<file path="src/rtl/fp_addsub_pipe.sv">
// Three-stage pipelined floating-point adder/subtractor (align / add+LZC / normalize+round+pack).
// Define FP_ADD_RNE_EN for round-to-nearest-even; otherwise results are truncated toward zero.
module fp_addsub_pipe #(
    parameter int EXP_W = 8,
    parameter int MAN_W = 23
) (
    input  logic                   clk,
    input  logic                   rst,
    input  logic                   in_valid,
    output logic                   in_ready,
    input  logic [EXP_W+MAN_W:0]   a,
    input  logic [EXP_W+MAN_W:0]   b,
    input  logic                   sub,
    output logic                   out_valid,
    input  logic                   out_ready,
    output logic [EXP_W+MAN_W:0]   result,
    output logic                   ovf,
    output logic                   unf
);
    localparam int W   = 1 + EXP_W + MAN_W;
    localparam int FW  = MAN_W + 4;          // {hidden, mantissa, G, R, S}
    localparam int SW  = MAN_W + 5;          // FW plus carry
    localparam int LZW = $clog2(SW + 1);
    localparam int EW  = EXP_W + 2;

    localparam logic [EXP_W-1:0] EXP_ONES  = '1;
    localparam logic [MAN_W-1:0] MAN_ZERO  = '0;
    localparam logic [EXP_W-1:0] SHIFT_MAX = EXP_W'(MAN_W + 2);
    localparam logic [EW-1:0]    E_INF     = {2'b00, EXP_ONES};
    localparam logic [W-1:0]     QNAN      = {1'b0, EXP_ONES, 1'b1, {(MAN_W-1){1'b0}}};

    logic adv;
    assign adv      = !out_valid || out_ready;
    assign in_ready = adv;

    // ---------------- S1: classify, swap, align ----------------
    logic               sa, sb, a_nan, b_nan, a_inf, b_inf, a_zero, b_zero;
    logic [EXP_W-1:0]   ea, eb;
    logic [MAN_W-1:0]   ma, mb;
    assign sa = a[W-1];
    assign sb = b[W-1] ^ sub;
    assign ea = a[W-2:MAN_W];
    assign eb = b[W-2:MAN_W];
    assign ma = a[MAN_W-1:0];
    assign mb = b[MAN_W-1:0];
    assign a_nan  = (ea == EXP_ONES) && (ma != MAN_ZERO);
    assign b_nan  = (eb == EXP_ONES) && (mb != MAN_ZERO);
    assign a_inf  = (ea == EXP_ONES) && (ma == MAN_ZERO);
    assign b_inf  = (eb == EXP_ONES) && (mb == MAN_ZERO);
    assign a_zero = (ea == '0);
    assign b_zero = (eb == '0);

    logic           spec;
    logic [W-1:0]   spec_res;
    always_comb begin
        spec     = 1'b1;
        spec_res = '0;
        if (a_nan || b_nan || (a_inf && b_inf && (sa != sb)))
            spec_res = QNAN;
        else if (a_inf)
            spec_res = {sa, EXP_ONES, MAN_ZERO};
        else if (b_inf)
            spec_res = {sb, EXP_ONES, MAN_ZERO};
        else if (a_zero && b_zero)
            spec_res = {sa & sb, {(W-1){1'b0}}};
        else if (a_zero)
            spec_res = {sb, b[W-2:0]};
        else if (b_zero)
            spec_res = a;
        else
            spec = 1'b0;
    end

    logic               swap, xs, ys;
    logic [EXP_W-1:0]   xe, ye, ediff;
    logic [MAN_W-1:0]   xm, ym;
    assign swap  = {eb, mb} > {ea, ma};
    assign xs    = swap ? sb : sa;
    assign ys    = swap ? sa : sb;
    assign xe    = swap ? eb : ea;
    assign ye    = swap ? ea : eb;
    assign xm    = swap ? mb : ma;
    assign ym    = swap ? ma : mb;
    assign ediff = xe - ye;

    // Lower half of the wide shift collects every bit pushed past S for the sticky OR.
    logic [2*FW-1:0] y_wide;
    logic [FW-1:0]   y_al;
    always_comb begin
        y_wide = {1'b1, ym, 3'b000, {FW{1'b0}}} >> ediff;
        if (ediff > SHIFT_MAX)
            y_al = {{(FW-1){1'b0}}, 1'b1};
        else
            y_al = y_wide[2*FW-1:FW] | {{(FW-1){1'b0}}, |y_wide[FW-1:0]};
    end

    logic               s1_valid, s1_spec, s1_sign, s1_eff_sub;
    logic [W-1:0]       s1_spec_res;
    logic [EXP_W-1:0]   s1_exp;
    logic [FW-1:0]      s1_mx, s1_my;

    // ---------------- S2: magnitude add/sub, leading-zero count ----------------
    logic [SW-1:0]  sum;
    logic [LZW-1:0] lz;
    logic           lz_found;
    always_comb begin
        if (s1_eff_sub)
            sum = {1'b0, s1_mx} - {1'b0, s1_my};
        else
            sum = {1'b0, s1_mx} + {1'b0, s1_my};
        lz       = LZW'(FW);
        lz_found = 1'b0;
        for (int unsigned i = 0; i < FW; i++) begin
            if (!lz_found && sum[FW-1-i]) begin
                lz       = LZW'(i);
                lz_found = 1'b1;
            end
        end
    end

    logic               s2_valid, s2_spec, s2_sign;
    logic [W-1:0]       s2_spec_res;
    logic [EXP_W-1:0]   s2_exp;
    logic [SW-1:0]      s2_sum;
    logic [LZW-1:0]     s2_lz;

    // ---------------- S3: normalize, round, pack ----------------
    logic [FW-1:0]      norm;
    logic [EW-1:0]      e_norm, e_fin;
    logic [MAN_W+1:0]   m_rnd;
    logic [MAN_W-1:0]   m_fin;
    logic               rnd_up;
    logic [W-1:0]       res_n;
    logic               ovf_n, unf_n;

`ifdef FP_ADD_RNE_EN
    assign rnd_up = norm[2] & (norm[1] | norm[0] | norm[3]);
`else
    logic grs_unused;
    assign grs_unused = |norm[2:0];
    assign rnd_up     = 1'b0;
`endif

    always_comb begin
        if (s2_sum[SW-1]) begin
            norm   = {s2_sum[SW-1:2], s2_sum[1] | s2_sum[0]};
            e_norm = {2'b00, s2_exp} + EW'(1);
        end else begin
            norm   = s2_sum[FW-1:0] << s2_lz;
            e_norm = {2'b00, s2_exp} - EW'(s2_lz);
        end
        m_rnd = {1'b0, norm[FW-1:3]} + {{(MAN_W+1){1'b0}}, rnd_up};
        if (m_rnd[MAN_W+1]) begin
            e_fin = e_norm + EW'(1);
            m_fin = m_rnd[MAN_W:1];
        end else begin
            e_fin = e_norm;
            m_fin = m_rnd[MAN_W-1:0];
        end
        res_n = '0;
        ovf_n = 1'b0;
        unf_n = 1'b0;
        if (s2_spec)
            res_n = s2_spec_res;
        else if (s2_sum == '0)
            res_n = '0;
        else if (e_fin[EW-1] || (e_fin == '0)) begin
            res_n = {s2_sign, {(W-1){1'b0}}};
            unf_n = 1'b1;
        end else if (e_fin >= E_INF) begin
            res_n = {s2_sign, EXP_ONES, MAN_ZERO};
            ovf_n = 1'b1;
        end else
            res_n = {s2_sign, e_fin[EXP_W-1:0], m_fin};
    end

    always_ff @(posedge clk) begin
        if (rst) begin
            s1_valid    <= 1'b0;
            s1_spec     <= 1'b0;
            s1_spec_res <= '0;
            s1_sign     <= 1'b0;
            s1_eff_sub  <= 1'b0;
            s1_exp      <= '0;
            s1_mx       <= '0;
            s1_my       <= '0;
            s2_valid    <= 1'b0;
            s2_spec     <= 1'b0;
            s2_spec_res <= '0;
            s2_sign     <= 1'b0;
            s2_exp      <= '0;
            s2_sum      <= '0;
            s2_lz       <= '0;
            out_valid   <= 1'b0;
            result      <= '0;
            ovf         <= 1'b0;
            unf         <= 1'b0;
        end else if (adv) begin
            s1_valid    <= in_valid;
            s1_spec     <= spec;
            s1_spec_res <= spec_res;
            s1_sign     <= xs;
            s1_eff_sub  <= xs ^ ys;
            s1_exp      <= xe;
            s1_mx       <= {1'b1, xm, 3'b000};
            s1_my       <= y_al;
            s2_valid    <= s1_valid;
            s2_spec     <= s1_spec;
            s2_spec_res <= s1_spec_res;
            s2_sign     <= s1_sign;
            s2_exp      <= s1_exp;
            s2_sum      <= sum;
            s2_lz       <= lz;
            out_valid   <= s2_valid;
            result      <= s2_valid ? res_n : '0;
            ovf         <= s2_valid & ovf_n;
            unf         <= s2_valid & unf_n;
        end
    end
endmodule

</file>
<file path="config.mk">
export PLATFORM = ihp-sg13g2
export DESIGN_NAME = fp_addsub_pipe
export DESIGN_NICKNAME = d
export VERILOG_FILES = /design/src/rtl/fp_addsub_pipe.sv
export SDC_FILE = /design/constraint.sdc
export NUM_CORES = 1
export LEC_CHECK = 0
export BUFFER_PORTS_ARGS = -buffer_cell sg13g2_buf_2
export CELL_PAD_IN_SITES_DETAIL_PLACEMENT = 0
export CELL_PAD_IN_SITES_GLOBAL_PLACEMENT = 1
export CORE_MARGIN = 30
export CORE_UTILIZATION = 53
export DETAILED_ROUTE_END_ITERATION = 6
export GPL_TIMING_DRIVEN = 0
export PLACE_DENSITY = 0.95
export SYNTH_ARGS = -nofsm -noshare
export SYNTH_HDL_FRONTEND = slang
export SYNTH_SLANG_ARGS = --single-unit
</file>
<file path="constraint.sdc">
create_clock -name clk -period 5.96 [get_ports clk]
set_input_delay 1.192 -clock clk [delete_from_list [all_inputs] [get_ports clk]]
set_output_delay 1.192 -clock clk [all_outputs]
set_load 0.1 [all_outputs]
</file>
==> qor.csv, run 1 <==
metric,value,unit
p_per_area,116,nW/um2
yosysSeqAreaShare,30.3,%
rsz0062_at_grt,no,
die_w,311,um
clock_sink_count,206,
cts.repair.resized,0,
leakagePower,1700,nW
arrival,5.11,ns
setup_ws,1.03,ns
post_dp_cell_area,36400,um2
ys_top_cells_by_count,"282 x nor2_1, 261 x buf_1, 260 x nand2_1, 239 x a21oi_1, 206 x dfrbpq_1",
postCtsSetupBuffers,0,
dieArea,96500,um2
metal2_length,44600,um
antennaDiodeCount,0,
synthToLayoutAreaGrowth,13.5,%
fmax,0.203,GHz
tightest_slew,0.398,ns
wl_metal4,10200,um
fill_cells,3525,
grt_pass1_wl,146000,um
dp_slack,0.848,ns
relSlewSlack,84.1,%
synthDistinctLibCells,38,
design_area,37800,um2
synth.area.top_cells,"dfrbpq_1 30%, a21oi_1 6.5%, mux2_1 6.3%, nor2_1 6.2%, buf_1 5.7%",
yosys_register_bits,206,
cts_tree,done,
cap_violations,0,
tns,0,ns
h-tree-depth,2,
skew,0.00926,ns
gp_congestion,0.588,
outcome,"complete, no violations",
route.metal3.wl,41900,um
tap_cells,0,
cts_buffer_depth,3,
startpoint_type,input port,
coreArea,62400,um2
drc,0,
routed_wl,97100,um
clock_latency,0.31,ns
setup_violations,0,
hold_path_class,reg -> reg,
drive_gt1_share,5.96,%
yosysTopAreaCell,dfrbpq_1,
slew_violations,0,
peakVddDrop,2.13,mV
ant_nets,0,
hpwl,80800,um
cp_max_fo,8,
grt_max_degree,9,
io_pins,105,
cts_root_buf,buf_8,
hold_violations,0,
syn_area_per_cell,12.9,um2
synth.cell_area,33300,um2
yosys_most_used_dff,dfrbpq_1,
clk_pin_slew,0.03,ns
cp.required,6.14,ns
final_util,60.6,%
initialDrtViolationCount,1692,
vias,20600,
post_drt_wl_per_cell,32.1,um
post-synth-top-count-cell,nor2_1,
synth_top_cell_area_share,30.3,%
cts_hold_buf,0,
yosys_warnings,1,
tritoncts.num_buffers,31,
crit_path_end_kind,flop,
start_util,53.3,%
placement.io_buffers,44,
synth_cells,2571,
fp.dieH,311,um
fin_nets,3090,
antenna_found_initial,0,
fin_crit_sh,82.7,%
grt_remaining_overflow,0,
dr.pass1.iters,5,
crit_type,in -> reg,
viasPerCell,6.81,
grt_pass1_vias,20100,
gr-usage-all-layers,12.8,%
rows,66,
drv_fanout,0,
fin_crit,4.93,ns
-- path summary, 6_finish.rpt --
check / to / cells past startpoint / slack, ns / startpoint
min reg2reg: s2_spec_res[29]$_SDFFE_PP0P_ / 2 / 0.30 / s1_spec_res[29]$_SDFFE_PP0P_
max: s1_my[0]$_SDFFE_PP0P_ / 26 / 1.03 / a[23]
max reg2reg: s2_lz[1]$_SDFFE_PP0P_ / 16 / 2.81 / s1_mx[3]$_SDFFE_PP0P_
min: s2_spec_res[29]$_SDFFE_PP0P_ / 2 / 0.30 / s1_spec_res[29]$_SDFFE_PP0P_
-- layout make-up --
cell class	count	area [um2]	share of cell area, %
Clock buffer	33	1390	3.67
Inverter	119	648	1.71
Clock inverter	1	7.26	0.0192
Buffer	349	3020	8.00
Timing Repair Buffer	212	1620	4.28
Sequential cell	206	10100	26.7
Tie cell	206	1500	3.96
Multi-Input combinational cell	1896	19500	51.6
-- cells in the final DEF (no fill, tap or decap), types with 98 or more instances in the layout --
cell type,instances
dfrbpq_1,206
nand2_1,260
buf_1,429
nor2_1,282
buf_2,98
mux2_1,115
inv_1,119
a22oi_1,156
a21oi_1,239
tiehi,206
o21ai_1,182
-- kinds of logic after synthesis --
logic type,count (synthesis),synth area share (%)
other,1,0.0218
muxes,139,9.02
and+or+nand+nor,1011,25.8
AOI/OAI and AO/OA,672,20.5
xor gates and xnor gates,74,3.23
DFF,206,30.3
buffers and inverters,468,11.0
-- report_power, final --
| group | internal [W] | total (W) | switching (W) |
|---|---|---|---|
| Clock | 0.000741 | 0.00116 | 0.000418 |
| Combinational | 0.000487 | 0.00126 | 0.000769 |
| Sequential | 0.00195 | 0.00197 | 0.0000151 |
| Total | 0.00318 | 0.00439 | 0.00120 |
-- worst max-delay path, stage by stage --
cell and delay, ns:
buf_2 0.06, buf_1 0.18, xnor2_1 0.34, nand2_1 0.11
buf_4 0.10, buf_1 0.19, nor3_2 0.25, nand2_2 0.15
or3_1 0.18, buf_4 0.09, a21oi_2 0.14, buf_8 0.12
buf_1 0.24, nor2_2 0.09, buf_8 0.11, buf_16 0.08
buf_1 0.19, buf_2 0.18, buf_1 0.27, mux4_1 0.25
or3_1 0.14, o21ai_1 0.04, a21oi_1 0.10, o21ai_1 0.12
and3_1 0.13, a21oi_1 0.05
-- per-stage QoR --
stage / power [W] / instances / hold slack, ns
floorplan: 0.00287 / 2776 / 0.273
global placement: 0.00313 / 2820 / 0.283
detailed placement: 0.00320 / 2988 / 0.291
CTS: 0.00434 / 3022 / 0.284
global route: 0.00452 / 3022 / 0.297
finish: 0.00439 / 3022 / 0.296
-- layer usage --
layer,track usage [%],vias up,share of wire [%]
Metal1,-,9792,-
Metal2,30.6,9492,46
Metal3,19.8,1242,43
Metal4,1.93,51,10
Metal5,0.0878,-,0.44
-- flip-flops by register name, indices dropped and copies added (netlist names), 5 cells and up --
register and flops:
result 32, s1_spec_res 32, s2_spec_res 32, s2_sum 28, s1_my 27, s1_mx 24, s1_exp 8, s2_exp 8
s2_lz 5
(Power assumes the default switching activity.)
==> inputs of run 2 (changes only) <==
--- a/config.mk
+++ b/config.mk
@@ -9,7 +9,7 @@
 export CELL_PAD_IN_SITES_DETAIL_PLACEMENT = 0
 export CELL_PAD_IN_SITES_GLOBAL_PLACEMENT = 1
 export CORE_MARGIN = 30
-export CORE_UTILIZATION = 53
+export CORE_UTILIZATION = 49
 export DETAILED_ROUTE_END_ITERATION = 6
 export GPL_TIMING_DRIVEN = 0
 export PLACE_DENSITY = 0.95
==> constraint.sdc (replaced) <==
create_clock -name clk -period 4.6 [get_ports clk]
set_input_delay 0.92 -clock clk [delete_from_list [all_inputs] [get_ports clk]]
set_output_delay 0.92 -clock clk [all_outputs]
set_load 0.1 [all_outputs]
==> run 2 against run 1 <==
  * Global-route usage down 0.58 points
  * Utilization down 4.0 points
  * Worst hold slack worse by 0.0031 ns
  * Clock-buffer cell count unchanged
  * Clock skew up 0.00054 ns
  * Final cell count about the same
  * Register-to-register slack worse by 1.4 ns
  * Combinational power up 29%
  * Via count up 1.5%
  * Total power up 30%
  * Largest power group unchanged
  * Worst setup slack worse by 0.73 ns
  * Sequential share of layout area about the same
==> qor.csv, run 2 (same netlist as run 1, synthesis figures left out) <==
metric,value,unit,change
hpwl,81600,um,was 80800 um
drive_gt1_share,5.95,%,was 5.96%
cts_tree,done,,unchanged
layout_commonest_cell,buf_1,,unchanged
skew,0.00980,ns,was 0.00926 ns
outcome,"complete, no violations",,unchanged
cts_root_buf,buf_8,,unchanged
io_pins,105,,unchanged
grt_max_degree,9,,unchanged
dp_slack,-0.143,ns,was 0.848 ns
dr.pass1.iters,5,,unchanged
relSlewSlack,84.6,%,was 84.1%
design_area,37800,um2,about the same
hold_path_class,reg -> reg,,unchanged
route.metal3.wl,42200,um,was 41900 um
post_dp_cell_area,36400,um2,unchanged
drc,0,,unchanged
hold_violations,0,,unchanged
grt_pass1_wl,146000,um,about the same
endpoint,s1_my[0]$_SDFFE_PP0P_,,unchanged
h-tree-depth,2,,unchanged
viasPerCell,6.91,,was 6.81
dieArea,103000,um2,was 96500 um2
rsz0062_at_grt,no,,unchanged
antenna_found_initial,0,,unchanged
postCtsSetupBuffers,0,,unchanged
start_util,49.8,%,was 53.3%
cp_max_fo,8,,unchanged
antennaDiodeCount,0,,unchanged
gp_congestion,0.588,,unchanged
fin_crit_sh,93.4,%,
final_cell_mix,"430 x buf_1, 282 x nor2_1, 260 x nand2_1, 239 x a21oi_1",,"was 429 x buf_1, 282 x nor2_1, 260 x nand2_1, 239 x a21oi_1"
tap_cells,0,,unchanged
tightest_slew,0.385,ns,was 0.398 ns
grt_pass1_vias,19700,,was 20100
reg_top3,"result (32), s1_spec_res (32), s2_spec_res (32)",,unchanged
clock_sink_count,206,,unchanged
cts.repair.resized,0,,unchanged
setup_violations,0,,unchanged
ant_nets,0,,unchanged
routed_wl,98700,um,was 97100 um
p_per_area,151,nW/um2,was 116 nW/um2
leakagePower,1980,nW,was 1700 nW
arrival,4.48,ns,was 5.11 ns
p_total,0.00569,W,was 0.00439 W
grt_remaining_overflow,0,,unchanged
r2r_start,s1_mx[3]$_SDFFE_PP0P_,,unchanged
slew_violations,0,,unchanged
cp.required,4.79,ns,was 6.14 ns
fmax,0.233,GHz,
rows,68,,was 66
fin_crit,4.30,ns,
fin_nets,3091,,was 3090
gr-usage-all-layers,12.2,%,was 12.8%
tritoncts.num_buffers,31,,unchanged
crit_path_end_kind,flop,,unchanged
cts_buffer_depth,3,,unchanged
post_drt_wl_per_cell,32.7,um,was 32.1 um
coreArea,66900,um2,was 62400 um2
setup_ws,0.305,ns,was 1.03 ns
placement.io_buffers,44,,unchanged
cap_violations,0,,unchanged
cp-startpoint,a[23],,unchanged
cts_hold_buf,0,,unchanged
worstReg2RegEnd,s2_lz[0]$_SDFFE_PP0P_,,was s2_lz[1]$_SDFFE_PP0P_
initialDrtViolationCount,1763,,was 1692
crit_type,in -> reg,,unchanged
reg2reg_setup_slack,1.46,ns,was 2.81 ns
clock_latency,0.31,ns,about the same
r2r_cells,17,,was 16
die_w,321,um,was 311 um
drv_fanout,0,,unchanged
synthToLayoutAreaGrowth,13.5,%,about the same
fp.dieH,321,um,was 311 um
clk_pin_slew,0.03,ns,about the same
peakVddDrop,4.65,mV,was 2.13 mV
vias,20900,,was 20600
wl_metal4,10900,um,was 10200 um
metal2_length,45100,um,was 44600 um
startpoint_type,input port,,unchanged
==> run 2: cell count changes in the layout (fill, tap and decap cells not counted) <==
| cell | delta |
|---|---|
| buf_1 | +1 |
==> run 2: worst min-delay path by stage <==
stage	startpoint	to	slack (ns)	cells after the start
2_1_floorplan	s1_valid$_SDFFE_PP0P_	s1_valid$_SDFFE_PP0P_	0.27	2
3_3_place_gp	s1_spec_res[31]$_SDFFE_PP0P_	s2_spec_res[31]$_SDFFE_PP0P_	0.28	2
3_5_place_dp	s1_sign$_SDFFE_PP0P_	s1_sign$_SDFFE_PP0P_	0.29	2
4_1_cts	s1_sign$_SDFFE_PP0P_	s1_sign$_SDFFE_PP0P_	0.29	2
5_1_grt	s1_spec_res[30]$_SDFFE_PP0P_	s2_spec_res[30]$_SDFFE_PP0P_	0.31	2
6_report	s1_sign$_SDFFE_PP0P_	s1_sign$_SDFFE_PP0P_	0.29	2
==> run 2: critical path, stage by stage <==
cell and delay [ns]:
buf_2 0.07, buf_1 0.21, xnor2_1 0.16, nand2_1 0.08, buf_4 0.09, buf_1 0.17, nor3_2 0.23, nand2_2 0.13
or3_1 0.17, buf_4 0.09, a21oi_2 0.15, buf_8 0.13, buf_1 0.18, nor2_2 0.08, buf_8 0.11, a21oi_1 0.13
xnor2_1 0.17, buf_2 0.15, buf_1 0.19, nor2_2 0.08, buf_4 0.09, buf_1 0.14, a221oi_1 0.18, nand4_1 0.15
o21ai_1 0.15, a21oi_1 0.09
==> run 2: final cells by class <==
cell class / count / area (um2)
multi-input cells: 1896 / 19500
tie cells: 206 / 1500
flip-flops and latches: 206 / 10100
clock inverters: 1 / 7.26
plain buffers: 349 / 3020
fillers: 3871 / 29100
repair buffers: 213 / 1630
clock buffers: 33 / 1390
inverters: 119 / 648
==> run 2: metrics by stage <==
step	instances	utilization, %	hold slack, ns	TNS (ns)
6_report	3023	56.5	0.293	0
5_1_grt	3023	56.5	0.311	0
4_1_cts	3022	56.5	0.294	0
3_5_place_dp	2988	54.4	0.288	-0.151
3_3_place_gp	2820	52.6	0.283	0
2_1_floorplan	2776	-	0.273	0
==> run 2: per-layer routing <==
metal / share of wire, % / global-route usage, %
Metal3: 43 / 18.7
Metal5: 0.48 / 0.0600
Metal2: 46 / 29.6
Metal4: 11 / 1.74
==> run 2: report_power, final <==
group | switching, W | internal [W] | total (W)
Combinational | 0.00100 | 0.000631 | 0.00163
Clock | 0.000543 | 0.000959 | 0.00150
Sequential | 0.0000198 | 0.00253 | 0.00255
==> inputs of run 3 (changes only) <==
--- a/config.mk
+++ b/config.mk
@@ -12,7 +12,7 @@
 export CORE_UTILIZATION = 49
 export DETAILED_ROUTE_END_ITERATION = 6
 export GPL_TIMING_DRIVEN = 0
-export PLACE_DENSITY = 0.95
+export PLACE_DENSITY_LB_ADDON = 0.1
 export SYNTH_ARGS = -nofsm -noshare
 export SYNTH_HDL_FRONTEND = slang
 export SYNTH_SLANG_ARGS = --single-unit
==> run 3 against run 2 <==
  * Register-to-register slack worse by 0.02 ns
  * Worst hold slack improved by 0.0031 ns
  * Global-route usage is 0.34 points higher
  * Design area is essentially flat
  * Routed wire length up 2.8%
  * Highest routed layer unchanged
  * Clock skew is 0.0024 ns lower
  * Largest power group unchanged
  * Sequential cell count stayed put
  * Fmax decreased by 0.30%
  * Non-clock buffer count unchanged
==> qor.csv, run 3 (same netlist as run 1, synthesis figures left out) <==
metric,value,unit,change
outcome,"complete, no violations",,unchanged
drive_gt1_share,5.99,%,was 5.95%
hold_violations,0,,unchanged
crit_type,in -> reg,,unchanged
intPower,0.00412,W,about the same
design_area,37800,um2,about the same
critPathTopFamily,buffers and inverters,,unchanged
gp_congestion,0.565,,was 0.588
antennaDiodeCount,0,,unchanged
r2r_start,s1_mx[3]$_SDFFE_PP0P_,,unchanged
p_seq_share,44.6,%,was 44.9%
vias,20500,,was 20900
fill_cells,3965,,was 3871
startpoint_type,input port,,unchanged
worst-path-buf-inv,12,,unchanged
p_total,0.00572,W,was 0.00569 W
tightest_slew,0.453,ns,was 0.385 ns
clock_sink_count,206,,unchanged
reg_top3,"result (32), s1_spec_res (32), s2_spec_res (32)",,unchanged
slew_violations,0,,unchanged
synthToLayoutAreaGrowth,13.6,%,was 13.5%
grt_remaining_overflow,0,,unchanged
cts_hold_buf,0,,unchanged
skew,0.00740,ns,was 0.00980 ns
post_dp_cell_area,36400,um2,unchanged
routed_wl,101000,um,was 98700 um
p_sw,0.00160,W,was 0.00156 W
path_common_cell,buf_1,,unchanged
tritoncts.num_buffers,31,,unchanged
die_w,321,um,unchanged
worstReg2RegEnd,s2_lz[1]$_SDFFE_PP0P_,,was s2_lz[0]$_SDFFE_PP0P_
start_util,49.8,%,unchanged
io_pins,105,,unchanged
setup_violations,0,,unchanged
clk_pin_slew,0.03,ns,about the same
setup_ws,0.292,ns,was 0.305 ns
h-tree-depth,2,,unchanged
hpwl,84300,um,was 81600 um
holdCritStartpoint,s1_spec_res[23]$_SDFFE_PP0P_,,was s1_sign$_SDFFE_PP0P_
cts_tree,done,,unchanged
finalHoldWorstSlack,0.296,ns,was 0.293 ns
leakagePower,1960,nW,was 1980 nW
arrival,4.50,ns,was 4.48 ns
ant_nets,0,,unchanged
peakVddDrop,3.55,mV,was 4.65 mV
rsz0062_at_grt,no,,unchanged
drv_fanout,0,,unchanged
clock_latency,0.31,ns,about the same
viasPerCell,6.78,,was 6.91
fin_crit,4.31,ns,was 4.30 ns
cap_violations,0,,unchanged
layout_commonest_cell,buf_1,,unchanged
cp.required,4.79,ns,about the same
grt_max_degree,9,,unchanged
antenna_found_initial,0,,unchanged
r2r_cells,16,,was 17
p_clk_share,26.5,%,was 26.4%
crit_path_end_kind,flop,,unchanged
drc,0,,unchanged
initialDrtViolationCount,1898,,was 1763
relSlewSlack,81.9,%,was 84.6%
tap_cells,0,,unchanged
coreArea,66900,um2,unchanged
rows,68,,unchanged
cp_max_fo,8,,unchanged
max_stage_delay,0.24,ns,was 0.23 ns
fin_cells,3023,,unchanged
placement.io_buffers,44,,unchanged
p_comb_share,28.9,%,was 28.7%
hold_end,s2_spec_res[23]$_SDFFE_PP0P_,,was s1_sign$_SDFFE_PP0P_
fmax,0.232,GHz,was 0.233 GHz
hold-path-cell-count,2,,unchanged
fin_nets,3091,,unchanged
gr-usage-all-layers,12.5,%,was 12.2%
fp.dieH,321,um,unchanged
final_cell_mix,"429 x buf_1, 282 x nor2_1, 260 x nand2_1, 239 x a21oi_1",,"was 430 x buf_1, 282 x nor2_1, 260 x nand2_1, 239 x a21oi_1"
dp_slack,-0.264,ns,was -0.143 ns
hold_path_class,reg -> reg,,unchanged
p_sw_share,27.9,%,was 27.5%
critPathSlowestCell,nor3_2,,unchanged
grt_pass1_wl,148000,um,was 146000 um
dr.pass1.iters,5,,unchanged
dieArea,103000,um2,unchanged
reg2reg_setup_slack,1.44,ns,was 1.46 ns
post_drt_wl_per_cell,33.6,um,was 32.7 um
cts_root_buf,buf_8,,unchanged
fin_crit_sh,93.7,%,was 93.4%
p_per_area,151,nW/um2,about the same
cts_buffer_depth,3,,unchanged
placed_cells,2988,,unchanged
grt_pass1_vias,19900,,was 19700
## run 3: cell count changes in the layout (fill, tap and decap cells not counted)
cell / before / now
buf_1: 430 / 429
buf_2: 98 / 99
## run 3: final cells by class
class / count / area [um2] / area share (%)
multi-input combinational: 1896 / 19500 / 51.6
sequential: 206 / 10100 / 26.7
buffer: 349 / 3020 / 7.99
timing repair buffer: 213 / 1630 / 4.31
tie: 206 / 1500 / 3.96
clock buffer: 33 / 1390 / 3.67
inverter: 119 / 648 / 1.71
clock inverter: 1 / 7.26 / 0.0192
## run 3: worst register-to-register path: cells and delay by family (launching register included)
family | cells | stage delay [ns]
flip-flops | 1 | 0.18
AND/OR/NAND/NOR | 7 | 1.24
AO/OA/AOI/OAI | 5 | 1.08
buffers and inverters | 2 | 0.21
multiplexers | 1 | 0.13
XOR/XNOR | 1 | 0.19
## run 3: per-stage QoR
stage               utilization (%)  setup TNS [ns]
floorplan                         -               0
global placement               52.6               0
detailed placement             54.4          -0.450
CTS                            56.5               0
global route                   56.5               0
finish                         56.5               0
## run 3: how the worst max path moves through the flow
stage | to | from | cells past startpoint | slack (ns)
after floorplan | s1_my[0]$_SDFFE_PP0P_ | a[25] | 19 | 1.31
after global placement | s1_my[3]$_SDFFE_PP0P_ | b[25] | 20 | 0.63
after detailed placement | s1_my[0]$_SDFFE_PP0P_ | b[23] | 26 | -0.26
after CTS | s1_my[0]$_SDFFE_PP0P_ | b[23] | 26 | 0.08
after global routing | s1_my[0]$_SDFFE_PP0P_ | a[24] | 26 | 0.05
final | s1_my[0]$_SDFFE_PP0P_ | a[23] | 26 | 0.29
## run 3: metal layers
metal / up-vias / global-route usage [%] / wire (um) / share of wire (%)
Metal2: 9534 / 29.4 / 46600 / 46
Metal1: 9791 / - / - / -
Metal3: 1116 / 20.3 / 45900 / 45
Metal4: 51 / 1.22 / 8320 / 8.2
Metal5: - / 0.170 / 604 / 0.60
## run 3: power groups by stage
stage                     clock network [W]  registers, W  logic, W
after global placement                    0       0.00257   0.00152
after floorplan                           0       0.00260   0.00112
final                               0.00152       0.00255   0.00165
after detailed placement                  0       0.00257   0.00160
after global routing                0.00158       0.00256   0.00177
after CTS                           0.00152       0.00255   0.00160
## run 3: what timing repair did
| item | 4_1_cts | 5_1_grt |
|---|---|---|
| gates resized for setup | 0 | 1 |
| endpoints found under the setup margin | 0 | 4 |
| setup buffers | 0 | 1 |
